`config.mk`:
```
export PLATFORM = ihp-sg13g2
export DESIGN_NAME = booth_mult_arbiter
export DESIGN_NICKNAME = d
export VERILOG_FILES = /design/src/rtl/booth_mult_arbiter.sv
export SDC_FILE = /design/constraint.sdc
export NUM_CORES = 1
export LEC_CHECK = 0
export ABC_AREA = 1
export BUFFER_PORTS_ARGS = -buffer_cell sg13g2_buf_2
export CORE_MARGIN = 35
export CORE_UTILIZATION = 49
export DETAILED_ROUTE_END_ITERATION = 8
export PLACE_DENSITY = 0.82
export SLEW_MARGIN = 10
export SYNTH_ARGS = -nofsm -noshare
export SYNTH_HDL_FRONTEND = slang
export SYNTH_SLANG_ARGS = --single-unit
```
`constraint.sdc`:
```
create_clock -name clk -period 1.82 [get_ports clk]
set_input_delay 0.273 -clock clk [delete_from_list [all_inputs] [get_ports clk]]
set_output_delay 0.273 -clock clk [all_outputs]
set_load 0.02 [all_outputs]
```
`src/rtl/booth_mult_arbiter.sv`:
```
// rtl/booth_mult_arbiter.sv - two-requester round-robin front end for a shared Booth multiplier
//
// Purpose: arbitrates two requesters onto one multiplier datapath, launches
// it with a one-cycle start pulse, waits for done under a watchdog and returns
// the product (or a timeout error) to the requester that was granted.
//
// Ports:
//   clk, rst                     clock, asynchronous active-low reset
//   req{0,1}_valid/ready/a/b     operand request channels (ready is combinational)
//   rsp{0,1}_valid/ready         response channels
//   rsp{0,1}_product/err         signed 2N-bit product, timeout flag
//   dp_start                     one-cycle launch pulse to the datapath
//   dp_multiplicand/multiplier   operands to the datapath, held through WAIT
//   dp_done, dp_product          datapath completion pulse and its product
//   busy                         high whenever the arbiter is not idle
module booth_mult_arbiter #(
    parameter int N       = 16,
    parameter int TIMEOUT = 64,
    parameter int CW      = 16
) (
    input  logic           clk,
    input  logic           rst,
    input  logic           req0_valid,
    output logic           req0_ready,
    input  logic [N-1:0]   req0_a,
    input  logic [N-1:0]   req0_b,
    input  logic           req1_valid,
    output logic           req1_ready,
    input  logic [N-1:0]   req1_a,
    input  logic [N-1:0]   req1_b,
    output logic           rsp0_valid,
    input  logic           rsp0_ready,
    output logic [2*N-1:0] rsp0_product,
    output logic           rsp0_err,
    output logic           rsp1_valid,
    input  logic           rsp1_ready,
    output logic [2*N-1:0] rsp1_product,
    output logic           rsp1_err,
    output logic           dp_start,
    output logic [N-1:0]   dp_multiplicand,
    output logic [N-1:0]   dp_multiplier,
    input  logic           dp_done,
    input  logic [2*N-1:0] dp_product,
    output logic           busy
);

    typedef enum logic [1:0] {S_IDLE, S_LAUNCH, S_WAIT, S_RESP} state_t;

    state_t         state, state_nx;
    logic           rr_ptr;     // requester served last
    logic           rr_vld;     // rr_ptr holds a real history entry
    logic           owner;
    logic [N-1:0]   op_a, op_b;
    logic [2*N-1:0] prod;
    logic           err;
    logic           rsp_vld;
    logic [CW-1:0]  cnt;

    logic grant_any, grant_sel, timeout_hit, rsp_hs;

    always_ff @(posedge clk or negedge rst) begin
        if (!rst) state <= S_IDLE;
        else      state <= state_nx;
    end

    always_comb begin
        state_nx    = state;
        grant_any   = 1'b0;
        grant_sel   = 1'b0;
        timeout_hit = (cnt == CW'(TIMEOUT - 1));
        rsp_hs      = rsp_vld && (owner ? rsp1_ready : rsp0_ready);
        case (state)
            S_IDLE: begin
                if (req0_valid && req1_valid) begin
                    grant_any = 1'b1;
                    // Until someone has been served, requester 0 wins a tie;
                    // afterwards the one not served last wins.
                    grant_sel = rr_vld ? ~rr_ptr : 1'b0;
                end else if (req0_valid || req1_valid) begin
                    grant_any = 1'b1;
                    grant_sel = req1_valid;
                end
                if (grant_any) state_nx = S_LAUNCH;
            end
            S_LAUNCH: state_nx = S_WAIT;
            S_WAIT:   if (dp_done || timeout_hit) state_nx = S_RESP;
            S_RESP:   if (rsp_hs) state_nx = S_IDLE;
            default:  state_nx = S_IDLE;
        endcase
    end

    always_ff @(posedge clk or negedge rst) begin
        if (!rst) begin
            rr_ptr  <= 1'b0;
            rr_vld  <= 1'b0;
            owner   <= 1'b0;
            op_a    <= '0;
            op_b    <= '0;
            prod    <= '0;
            err     <= 1'b0;
            rsp_vld <= 1'b0;
            cnt     <= '0;
        end else begin
            case (state)
                S_IDLE: begin
                    if (grant_any) begin
                        op_a  <= grant_sel ? req1_a : req0_a;
                        op_b  <= grant_sel ? req1_b : req0_b;
                        owner <= grant_sel;
                    end
                end
                S_LAUNCH: cnt <= '0;
                S_WAIT: begin
                    // done takes precedence over a coincident timeout
                    if (dp_done) begin
                        prod    <= dp_product;
                        err     <= 1'b0;
                        rsp_vld <= 1'b1;
                    end else if (timeout_hit) begin
                        prod    <= '0;
                        err     <= 1'b1;
                        rsp_vld <= 1'b1;
                    end else begin
                        cnt <= cnt + CW'(1);
                    end
                end
                S_RESP: begin
                    if (rsp_hs) begin
                        rsp_vld <= 1'b0;
                        err     <= 1'b0;
                        rr_ptr  <= owner;
                        rr_vld  <= 1'b1;
                    end
                end
                default: ;
            endcase
        end
    end

    // Ready is gated by rst so every output is low while reset is held.
    assign req0_ready = rst && grant_any && !grant_sel;
    assign req1_ready = rst && grant_any && grant_sel;

    // A single response register is steered to the owner; the other side reads 0.
    assign rsp0_valid   = rsp_vld && !owner;
    assign rsp1_valid   = rsp_vld && owner;
    assign rsp0_err     = rsp0_valid && err;
    assign rsp1_err     = rsp1_valid && err;
    assign rsp0_product = rsp0_valid ? prod : '0;
    assign rsp1_product = rsp1_valid ? prod : '0;

    assign dp_start        = (state == S_LAUNCH);
    assign dp_multiplicand = op_a;
    assign dp_multiplier   = op_b;
    assign busy            = (state != S_IDLE);

endmodule
```
### After elaboration in Yosys (flattened, before gate mapping)

Cells that the tools add are included.

* output and inout bits: 104
* input port bits: 103
* word-level logic and storage cells: 74
* bits in registers: 87

* eq/ne operators: 10
* multiplexer cells: 28
* add/subtract/negate cells: 1
* reduce and logical (&&, ||, !) cells: 24
* bitwise logic cells: 1

Operators with widths (number)
* $mux W32: 4
* $mux W16: 4
* $pmux W16 S2: 1
* $add A16 B1 Y16 const B: 1
* $eq A16 B6 Y1 const B: 1
* $mux W1: 13
* $ne A2 B2 Y1 const B: 5
* $logic_and A1 B1 Y1: 9
* $reduce_and A3 Y1: 3
* $pmux W2 S4: 1
* $reduce_bool A2 Y1: 4
* $mux W2: 3
* $reduce_and A2 Y1: 3
* $eq A2 B2 Y1 const B: 2
* $pmux W1 S2: 2
* $ne A3 B3 Y1 const B: 1
* $eq A2 B1 Y1 const B: 1
* $logic_not A1 Y1: 2
* $logic_not A2 Y1: 1
* $logic_or A1 B1 Y1: 2
* $not A1 Y1: 1

### Depth between registers and ports, before layout

Gate-level depths: netlist (run 1).

* word-level depth: 7
* depth in mapped cells: 10
* mapped depth without buffers: 10

### Worst setup path before layout (run 1)

No wires, ideal clock.

* kind: register to register
* start point: register cnt[0]
* end point: register cnt[13]
* required time: 1699 ps
* arrival time: 1182 ps
* period minus slack after synthesis: 1302 ps
* cell stages (with the launch flop): 10
* path slack: 518 ps
* path buffers: 0
* library setup time: 121 ps
* cell sequence: dfrbpq_1 nand2_2 nor3_2 nand4_1 nor3_2 nand3_1 nor3_2 nand2_1 nand2_1 nor2b_1

* cells in the longest elaborated chain, start to end: 4
* elaborated cells on any way between the ends: 7
* those cells by class: add/sub: 1; eq/ne: 2; mux: 3; reduce/logical: 1

Ends and longest elaborated chain
* start: declaration: RTL line 57 `logic [CW-1:0] cnt;`
* start signal: assignment: RTL line 124 `cnt <= cnt + CW'(1);`
* $add A16 B1 Y16: RTL line 124
* $mux W16: RTL line 119 `end else if (timeout_hit) begin`
* $mux W16: RTL line 115 `if (dp_done) begin`
* $pmux W16 S2: RTL line 104 `case (state)`

Several ways; a longest one is shown, not always the timed one. The select of a mux whose other input is x is not followed.
A chain may end at the register's enable or synchronous reset.

### Final worst setup path (run 1)

* start point: register rsp_vld
* end point: output port rsp0_product[28]

* cells in the longest elaborated chain, start to end: 2

Ends and longest elaborated chain
* start: declaration: RTL line 56 `logic rsp_vld;`
* start signal: assignment: RTL line 101 `rsp_vld <= 1'b0;`
* start signal: assignment: RTL line 118 `rsp_vld <= 1'b1;`
* start signal: assignment: RTL line 122 `rsp_vld <= 1'b1;`
* $logic_and A1 B1 Y1: RTL line 145 `assign rsp0_valid = rsp_vld && !owner;`
* $mux W32: RTL line 149 `assign rsp0_product = rsp0_valid ? prod : '0;`
* end: declaration: RTL line 33 `output logic [2*N-1:0] rsp0_product,`

No other way between the ends.

==> summary.txt, run 1 <==
Outcome
  – Status: finished, violations left
  – Violated checks: fanout limit

Layout
  – Inserted Diodes: 0
  – Commonest non-fill, non-tap cell in the layout: buf_2
  – Layout area overhead: 32.05%
  – Util after Layout: 67.84%
  – Layout cell share with drive strength beyond 1: 27.83%
  – Layout Cells excl Fill: 823
  – Nets: 919
  – Commonest cells after routing, fill and taps aside: buf_2, nor2_1, o21ai_1

Synth
  – Yosys cell types: 19
  – Syn nets: 665
  – Mean Syn Cell Area: 14.01 um^2
  – Yosys warns: 1
  – Yosys top cell area share: 54.13%
  – Register area share after synthesis: 54.13%
  – Synth area leader: dfrbpq_1
  – Main area contributors after synthesis: dfrbpq_1, o21ai_1, nor2_1
  – #FFs+latches synth: 87
  – Synth Instances: 562
  – Mapped cell area: 0.007874 mm^2

Worst setup path
  – Crit path required time: 1.55 ns
  – Crit-path cells: inv_1 -> nor2_1 -> inv_1 -> buf_1 -> buf_1 -> nor2_1 -> buf_2
  – Critical Path Fanout Max: 8
  – CP Class: reg2out
  – Crit-path slowest cell: dfrbpq_1
  – Crit end category: output pin
  – Critical R2R Launch: cnt[0]
  – R2R Setup Slk: 0.24 ns
  – Cell count of the worst reg-to-reg path: 11
  – Critical Path Start: rsp_vld
  – WP data arrival: 1.42 ns
  – CP Launch Type: flip-flop
  – Largest stage delay, worst path: 0.18 ns

Placed design
  – Placer Congestion: 0.6242
  – Placed cell count: 797
  – Final HPWL DP: 19750 um
  – Port-buffer cells: 206
  – Pre-CTS WS: 0.2661 ns

Global route
  – Initial antenna violation count: 0
  – Largest net degree at the start of global routing: 17
  – Vias in the first global route: 4561
  – GR Overflow Total: 0
  – Global-route wire length before repair: 32770 um
  – All-Layer GR Usage: 7.598%

Power and ir drop
  – Maximum VDD drop: 16.01 mV
  – Pwr Density: 751.9 mW/mm^2
  – Leakage: 369.4 nW

Clocking
  – Htree depth: 4
  – CTS Sinks: 87
  – CTS resizes: 0
  – CTS Buf Count: 17
  – Root Buffer: buf_4
  – Post-CTS Setup Repair Bufs: 0
  – Worst skew pair latency: 0.33 ns
  – Clock Path Buffers: 2
  – Hold Buf Count CTS: 0
  – Clock slew at reported path FFs: 0.04 ns
  – CTS tree: done

STA
  – Fin crit period: 1.694 ns
  – Slew @ Worst Pin: 0.2643 ns
  – Unrepaired setup endpoints after global routing: false
  – Max-fanout violation count: 1
  – Final number of max-transition violations: 0
  – Post-route clock period utilization: 93.05%
  – TNS Setup: 0 ns
  – Fin. Hold Viols: 0
  – FMAX: 590.5 MHz
  – Max-slew headroom: 89.46%
  – Setup WS post-layout: 0.1265 ns
  – Worst clock skew: 0.007263 ns
  – Setup Viol. Count Final: 0

Hold path
  – Hold Startpoint: dp_product[29]
  – Hold depth: 3
  – Hold Path Class: in2reg

Routing
  – Wire per inst: 27.40 um
  – Drt first pass iters: 4
  – Number of remaining DRC errors: 0
  – Detailed Route WL: 22550 um
  – DR vias: 4339
  – Final ANT Viol Nets: 0
  – Starting DRT DRC Count: 207
  – Via density: 5.272

Flow run
  – Max Cap Viol: 0

Floorplan
  – Die Y: 196.8 um
  – Die Footprint: 0.03872 mm^2
  – IO Pins: 207
  – Die Wd: 196.8 um
  – Initial Util: 51.37%
  – Num tapcells: 0
  – Rows: 32
  – Core area: 0.01533 mm^2
-- registers in the layout, summed over array words and instances, names as in the netlist --
name             count
cnt                 16
dp_multiplicand     16
dp_multiplier       16
err                  1
owner                1
prod                32
rr_ptr               1
rr_vld               1
rsp_vld              1
state                2
-- power by group --
part           switching, mW  total [mW]  internal (mW)
Clock                  0.465        1.14          0.677
Sequential             0.247        3.87           3.63
Combinational           1.84        2.80          0.960
Total                   2.55        7.82           5.26
-- layout make-up --
class	count	area, um^2
multi-input cells	351	2887
clock inverters	9	48.99
flip-flops and latches	87	4262
fillers	793	4930
clock buffers	17	391.9
inverters	96	522.5
repair buffers	263	2286
-- path summary, 6_finish.rpt --
check	end
max	rsp0_product[28]
min	prod[29]
max reg2reg	cnt[3]
min reg2reg	prod[17]
max in group asynchronous	prod[26]
min in group asynchronous	dp_multiplier[5]
-- critical path: cells and delay by family, from the launching register on --
kind	cells	cell delay (ns)
AND/OR/NAND/NOR	2	0.23
buffers and inverters	5	0.67
flip-flops	1	0.18
-- layer usage --
layer / global-route usage (%) / vias up / routed length [um]
Metal3: 14.89 / 60 / 12370
Metal4: 0 / 0 / 222
Metal1: - / 2336 / -
Metal2: 15.49 / 1943 / 9960
Metal5: 0 / - / 0
-- cells by family (layout without fill, tap and decap cells) --
family	Yosys count	in the layout	synth area share, %
buf+inv	124	385	9.217
compound gates	121	121	14.10
mux	1	1	0.2304
flops	87	87	54.13
simple gates	229	229	22.33
-- cells in the mapped netlist --
master / count
a21o_1: 2
a21oi_1: 10
a22oi_1: 3
and2_1: 1
buf_1: 28
dfrbpq_1: 87
inv_1: 96
mux2_1: 1
nand2_1: 84
nand2_2: 1
nand2b_1: 6
nand3_1: 10
nand4_1: 6
nor2_1: 112
nor2b_1: 2
nor3_1: 3
nor3_2: 3
nor4_1: 1
o21ai_1: 106
-- per-stage QoR --
step | hold slack [ns] | cell area [um^2] | total power, mW
4_1_cts | 0.09759 | 10400 | 7.869
3_3_place_gp | 0.2759 | 9957 | 6.616
6_report | 0.1076 | 10400 | 7.818
2_1_floorplan | 0.2632 | 7875 | 5.445
5_1_grt | 0.08231 | 10400 | 8.258
3_5_place_dp | 0.2827 | 9957 | 6.715
Note: power is estimated with default switching activity, not from simulation.
==> run 2: changes to the inputs <==
CORE_ASPECT_RATIO = 0.6   (was default)
HOLD_SLACK_MARGIN = 0.12   (was default)
==> run 2 against run 1 <==
  * The flow still finishes with violations (fanout limit)
  * Highest routed layer unchanged
  * Largest power group unchanged
  * Sequential power about the same
  * Largest cell class unchanged
  * Routed wire length grew 7.6%
  * Die area increased by 1.5%
  * Sequential cell count did not move
  * Clock skew up 0.0046 ns
  * Setup slack improved by 0.094 ns
==> summary.txt, run 2 (same netlist as run 1, synthesis figures left out) <==
STA
  – Max-fanout violation count: 1
  – Slew @ Worst Pin: 0.2651 ns
  – Worst clock skew: 0.01182 ns
  – Max-slew headroom: 89.43%
  – Fin crit period: 1.600 ns
  – Fin. Hold Viols: 0
  – Setup WS post-layout: 0.2200 ns
  – Post-route clock period utilization: 87.91%
  – Final number of max-transition violations: 0
  – FMAX: 625.0 MHz
  – Setup Viol. Count Final: 0
  – TNS Setup: 0 ns
  – Unrepaired setup endpoints after global routing: false

Layout
  – Nets: 918
  – Largest Register: prod
  – Inserted Diodes: 0
  – Layout filler cell count: 764
  – Layout area overhead: 36.47%
  – Layout cell share with drive strength beyond 1: 27.74%
  – Commonest non-fill, non-tap cell in the layout: buf_2
  – Max reg flops: 32
  – Multi-input gate area: 0.002887 mm^2
  – Storage cell area: 0.004262 mm^2
  – Commonest cells after routing, fill and taps aside: buf_2, nor2_1, o21ai_1

Routing
  – Via density: 5.490
  – Starting DRT DRC Count: 269
  – DR vias: 4513
  – Drt first pass iters: 4
  – Final ANT Viol Nets: 0
  – Number of remaining DRC errors: 0
  – Wire per inst: 29.53 um
  – Detailed Route WL: 24270 um

Outcome
  – Violated checks: fanout limit
  – Status: finished, violations left

Global route
  – GR Overflow Total: 0
  – Global-route wire length before repair: 34880 um
  – Largest net degree at the start of global routing: 17
  – Vias in the first global route: 4600
  – All-Layer GR Usage: 7.960%
  – Initial antenna violation count: 0

Worst setup path
  – CP Class: reg2reg
  – Crit path max-delay family: simple AND/OR/NAND/NOR gates
  – WP data arrival: 1.77 ns
  – CP Launch Type: flip-flop
  – Crit-path slowest cell: nand4_1
  – CP Buf/Inv Count: 0
  – Critical Path Fanout Max: 5
  – Largest stage delay, worst path: 0.25 ns
  – Crit end category: flip-flop
  – Crit-path cells: nand2_2 -> nor3_2 -> nand4_1 -> nor3_2 -> nand3_1 -> nor3_2 -> nand2_1 -> nand2_1 -> nor2b_1
  – Crit path top cell by count: nor3_2
  – Crit path required time: 1.99 ns

Floorplan
  – Die Footprint: 0.03930 mm^2
  – Core area: 0.01542 mm^2
  – Die Y: 168.2 um
  – IO Pins: 207
  – Die Wd: 233.7 um
  – Initial Util: 51.06%
  – Num tapcells: 0
  – Rows: 25

Power and ir drop
  – Pwr Density: 804.7 mW/mm^2
  – Leakage: 366.1 nW
  – Power Total: 8.648 mW
  – Maximum VDD drop: 22.14 mV

Clocking
  – Worst skew pair latency: 0.30 ns
  – Clock slew at reported path FFs: 0.03 ns
  – CTS Buf Count: 17
  – CTS Sinks: 87
  – Post-CTS Setup Repair Bufs: 0
  – Clock Path Buffers: 2
  – Htree depth: 4
  – Root Buffer: buf_8
  – CTS resizes: 0
  – Hold Buf Count CTS: 0
  – CTS tree: done

Hold path
  – Hold Path Class: in2reg

Placed design
  – Pre-CTS WS: 0.2941 ns
  – Port-buffer cells: 206
  – Placer Congestion: 0.5831
  – Final HPWL DP: 20820 um

Flow run
  – Max Cap Viol: 0
[run 2: cell count changes in the layout (fill, tap and decap cells not counted)]
cell	change
buf_16	+16
buf_2	-1
buf_4	-1
buf_8	-15
[run 2: power breakdown]
part	internal, mW	switching (mW)
Combinational	0.959	1.88
Sequential	3.63	0.252
Clock	1.33	0.598
Total	5.92	2.73
[run 2: area by class of cell]
type                    count  share of cell area [%]
clock buffers              17                   6.973
clock inverters             9                  0.4558
inverters                  96                   4.862
multi-input cells         351                   26.86
flip-flops and latches     87                   39.66
repair buffers            262                   21.19
[run 2: routing by layer]
metal   wire length [um]  global-route usage, %
Metal5                 0                      0
Metal4               637                      0
Metal2             13730                  21.16
Metal3              9901                  11.67
[run 2: path summary, 6_finish.rpt]
path,from,end,slack [ns],depth (start not counted)
max,cnt[0],cnt[14],0.22,9
min,dp_done,err,0.14,2
max reg2reg,cnt[0],cnt[14],0.22,9
min reg2reg,prod[23],prod[23],0.29,2
max in group asynchronous,rst,cnt[0],1.08,3
min in group asynchronous,rst,prod[30],0.41,2
[run 2: through the flow]
step / instances / util (%) / cell area [um^2] / hold slack, ns
after global routing: 822 / 69.68 / 10750 / 0.1272
after floorplan: 562 / - / 7875 / 0.2632
after global placement: 796 / 64.51 / 9948 / 0.2766
after CTS: 822 / 69.68 / 10750 / 0.1298
final: 822 / 69.68 / 10750 / 0.1424
after detailed placement: 796 / 64.51 / 9948 / 0.2812
==> run 3: changes to the inputs <==
CORE_UTILIZATION = 30   (was 49)
PLACE_DENSITY = default   (was 0.82)
==> run 3 against run 2 <==
  * The run still ends with fanout limit unresolved
  * Maximum frequency up 1.2%
  * Final cell count up 1.2%
  * Total power up 0.17%
  * Largest power group unchanged
==> summary.txt, run 3 (same netlist as run 1, synthesis figures left out) <==
Outcome
  – Status: finished, violations left
  – Violated checks: fanout limit

Hold path
  – Hold depth: 3
  – Hold Crit Endpoint: prod[8]
  – Hold Startpoint: dp_product[8]
  – Hold Path Class: in2reg

Clocking
  – CTS tree: done
  – Post-CTS Setup Repair Bufs: 0
  – Htree depth: 4
  – Root Buffer: buf_8
  – CTS Sinks: 87
  – CTS Buf Count: 17
  – Clock slew at reported path FFs: 0.03 ns
  – Clock Path Buffers: 2
  – Worst skew pair latency: 0.30 ns

Layout
  – Fin area: 0.01084 mm^2
  – Layout area overhead: 37.63%
  – Layout Cells excl Fill: 832
  – Commonest cells after routing, fill and taps aside: buf_2, nor2_1, o21ai_1
  – Commonest non-fill, non-tap cell in the layout: buf_2
  – Layout filler cell count: 1583
  – Largest Register: prod
  – Nets: 928
  – Storage cell area: 0.004262 mm^2
  – Multi-input gate area: 0.002887 mm^2
  – Inserted Diodes: 0
  – Layout cell share with drive strength beyond 1: 27.64%
  – Max reg flops: 32
  – Util after Layout: 42.91%

Worst setup path
  – Cell count of the worst reg-to-reg path: 10
  – WP data arrival: 1.31 ns
  – Critical Path Fanout Max: 8
  – Crit path required time: 1.55 ns
  – CP Launch Type: flip-flop
  – R2R Setup Slk: 0.28 ns
  – CP Class: reg2out
  – Worst reg2reg endpoint: cnt[4]
  – Crit end category: output pin
  – Critical R2R Launch: cnt[0]

Placed design
  – Final HPWL DP: 20780 um
  – Port-buffer cells: 206
  – Pre-CTS WS: 0.3271 ns
  – Placer Congestion: 0.5976
  – Placed Area: 0.01002 mm^2
  – Placed cell count: 805

Power and ir drop
  – Pwr Density: 799.3 mW/mm^2
  – Leakage: 967.1 nW
  – Power Total: 8.663 mW
  – Maximum VDD drop: 7.811 mV

STA
  – Max-slew headroom: 87.14%
  – Fin. Hold Viols: 0
  – Setup Viol. Count Final: 0
  – Slew @ Worst Pin: 0.3225 ns
  – Final number of max-transition violations: 0
  – Setup WS post-layout: 0.2397 ns
  – Worst clock skew: 0.006013 ns
  – Max-fanout violation count: 1
  – Post-route clock period utilization: 86.83%
  – Fin crit period: 1.580 ns
  – Unrepaired setup endpoints after global routing: false
  – FMAX: 632.8 MHz
  – TNS Setup: 0 ns
  – Final hold slack: 0.1480 ns

Floorplan
  – Die Y: 195.5 um
  – Die Wd: 279.2 um
  – Die Footprint: 0.05457 mm^2
  – Core area: 0.02526 mm^2
  – Rows: 32
  – IO Pins: 207
  – Initial Util: 31.18%
  – Num tapcells: 0

Routing
  – Via density: 5.245
  – Drt first pass iters: 4
  – Number of remaining DRC errors: 0
  – Wire per inst: 29.46 um
  – Final ANT Viol Nets: 0
  – Detailed Route WL: 24510 um
  – Starting DRT DRC Count: 136
  – DR vias: 4364

Global route
  – All-Layer GR Usage: 5.843%
  – Vias in the first global route: 4835
  – Largest net degree at the start of global routing: 17
  – GR Overflow Total: 0
  – Initial antenna violation count: 0
  – Global-route wire length before repair: 35350 um

Flow run
  – Max Cap Viol: 0
==> run 3: cell types whose count changed in the layout (fill, tap and decap cells not counted), sizes merged <==
cell | before | now
buf | 279 | 288
dlygate4sd3 | 0 | 1
==> run 3: layout make-up <==
cell class	count	share of cell area, %
Clock buffer	17	6.914
Clock inverter	9	0.4520
Inverter	96	4.822
Multi-Input combinational cell	351	26.64
Sequential cell	87	39.33
Timing Repair Buffer	272	21.85
==> run 3: where the power goes <==
group | switching [mW] | internal (mW)
Clock | 0.623 | 1.33
Combinational | 1.86 | 0.977
Sequential | 0.242 | 3.63
Total | 2.73 | 5.94
==> run 3: layer usage <==
metal / share of wire, % / wire length [um] / vias up / track usage, %
Metal1: - / - / 2360 / -
Metal4: 0.57 / 139 / 0 / 0
Metal5: 0 / 0 / - / 0
Metal3: 49 / 12000 / 21 / 10.51
Metal2: 50 / 12370 / 1983 / 13.06
==> run 3: worst max path at each step <==
stage               startpoint         endpoint  slack [ns]  cells after the start
floorplan               cnt[0]          cnt[13]        0.52                      9
global placement        cnt[0]           cnt[4]        0.41                     10
detailed placement      cnt[0]           cnt[4]        0.33                     10
CTS                      owner  rsp1_product[4]        0.19                      5
global route             owner  rsp1_product[4]        0.12                      5
finish                   owner  rsp1_product[4]        0.24                      5
==> run 3: worst max-delay path, cell delays in order (launching register included) <==
cell and delay, ns:
dfrbpq_1 0.23, nand2_1 0.31, buf_1 0.15, buf_1 0.11
nor2_1 0.09, buf_2 0.13
==> run 3: repair_timing <==
action | CTS | global route
endpoints found under the hold margin | 1 | 0
resized for setup | 0 | 0
hold buffers | 1 | 0
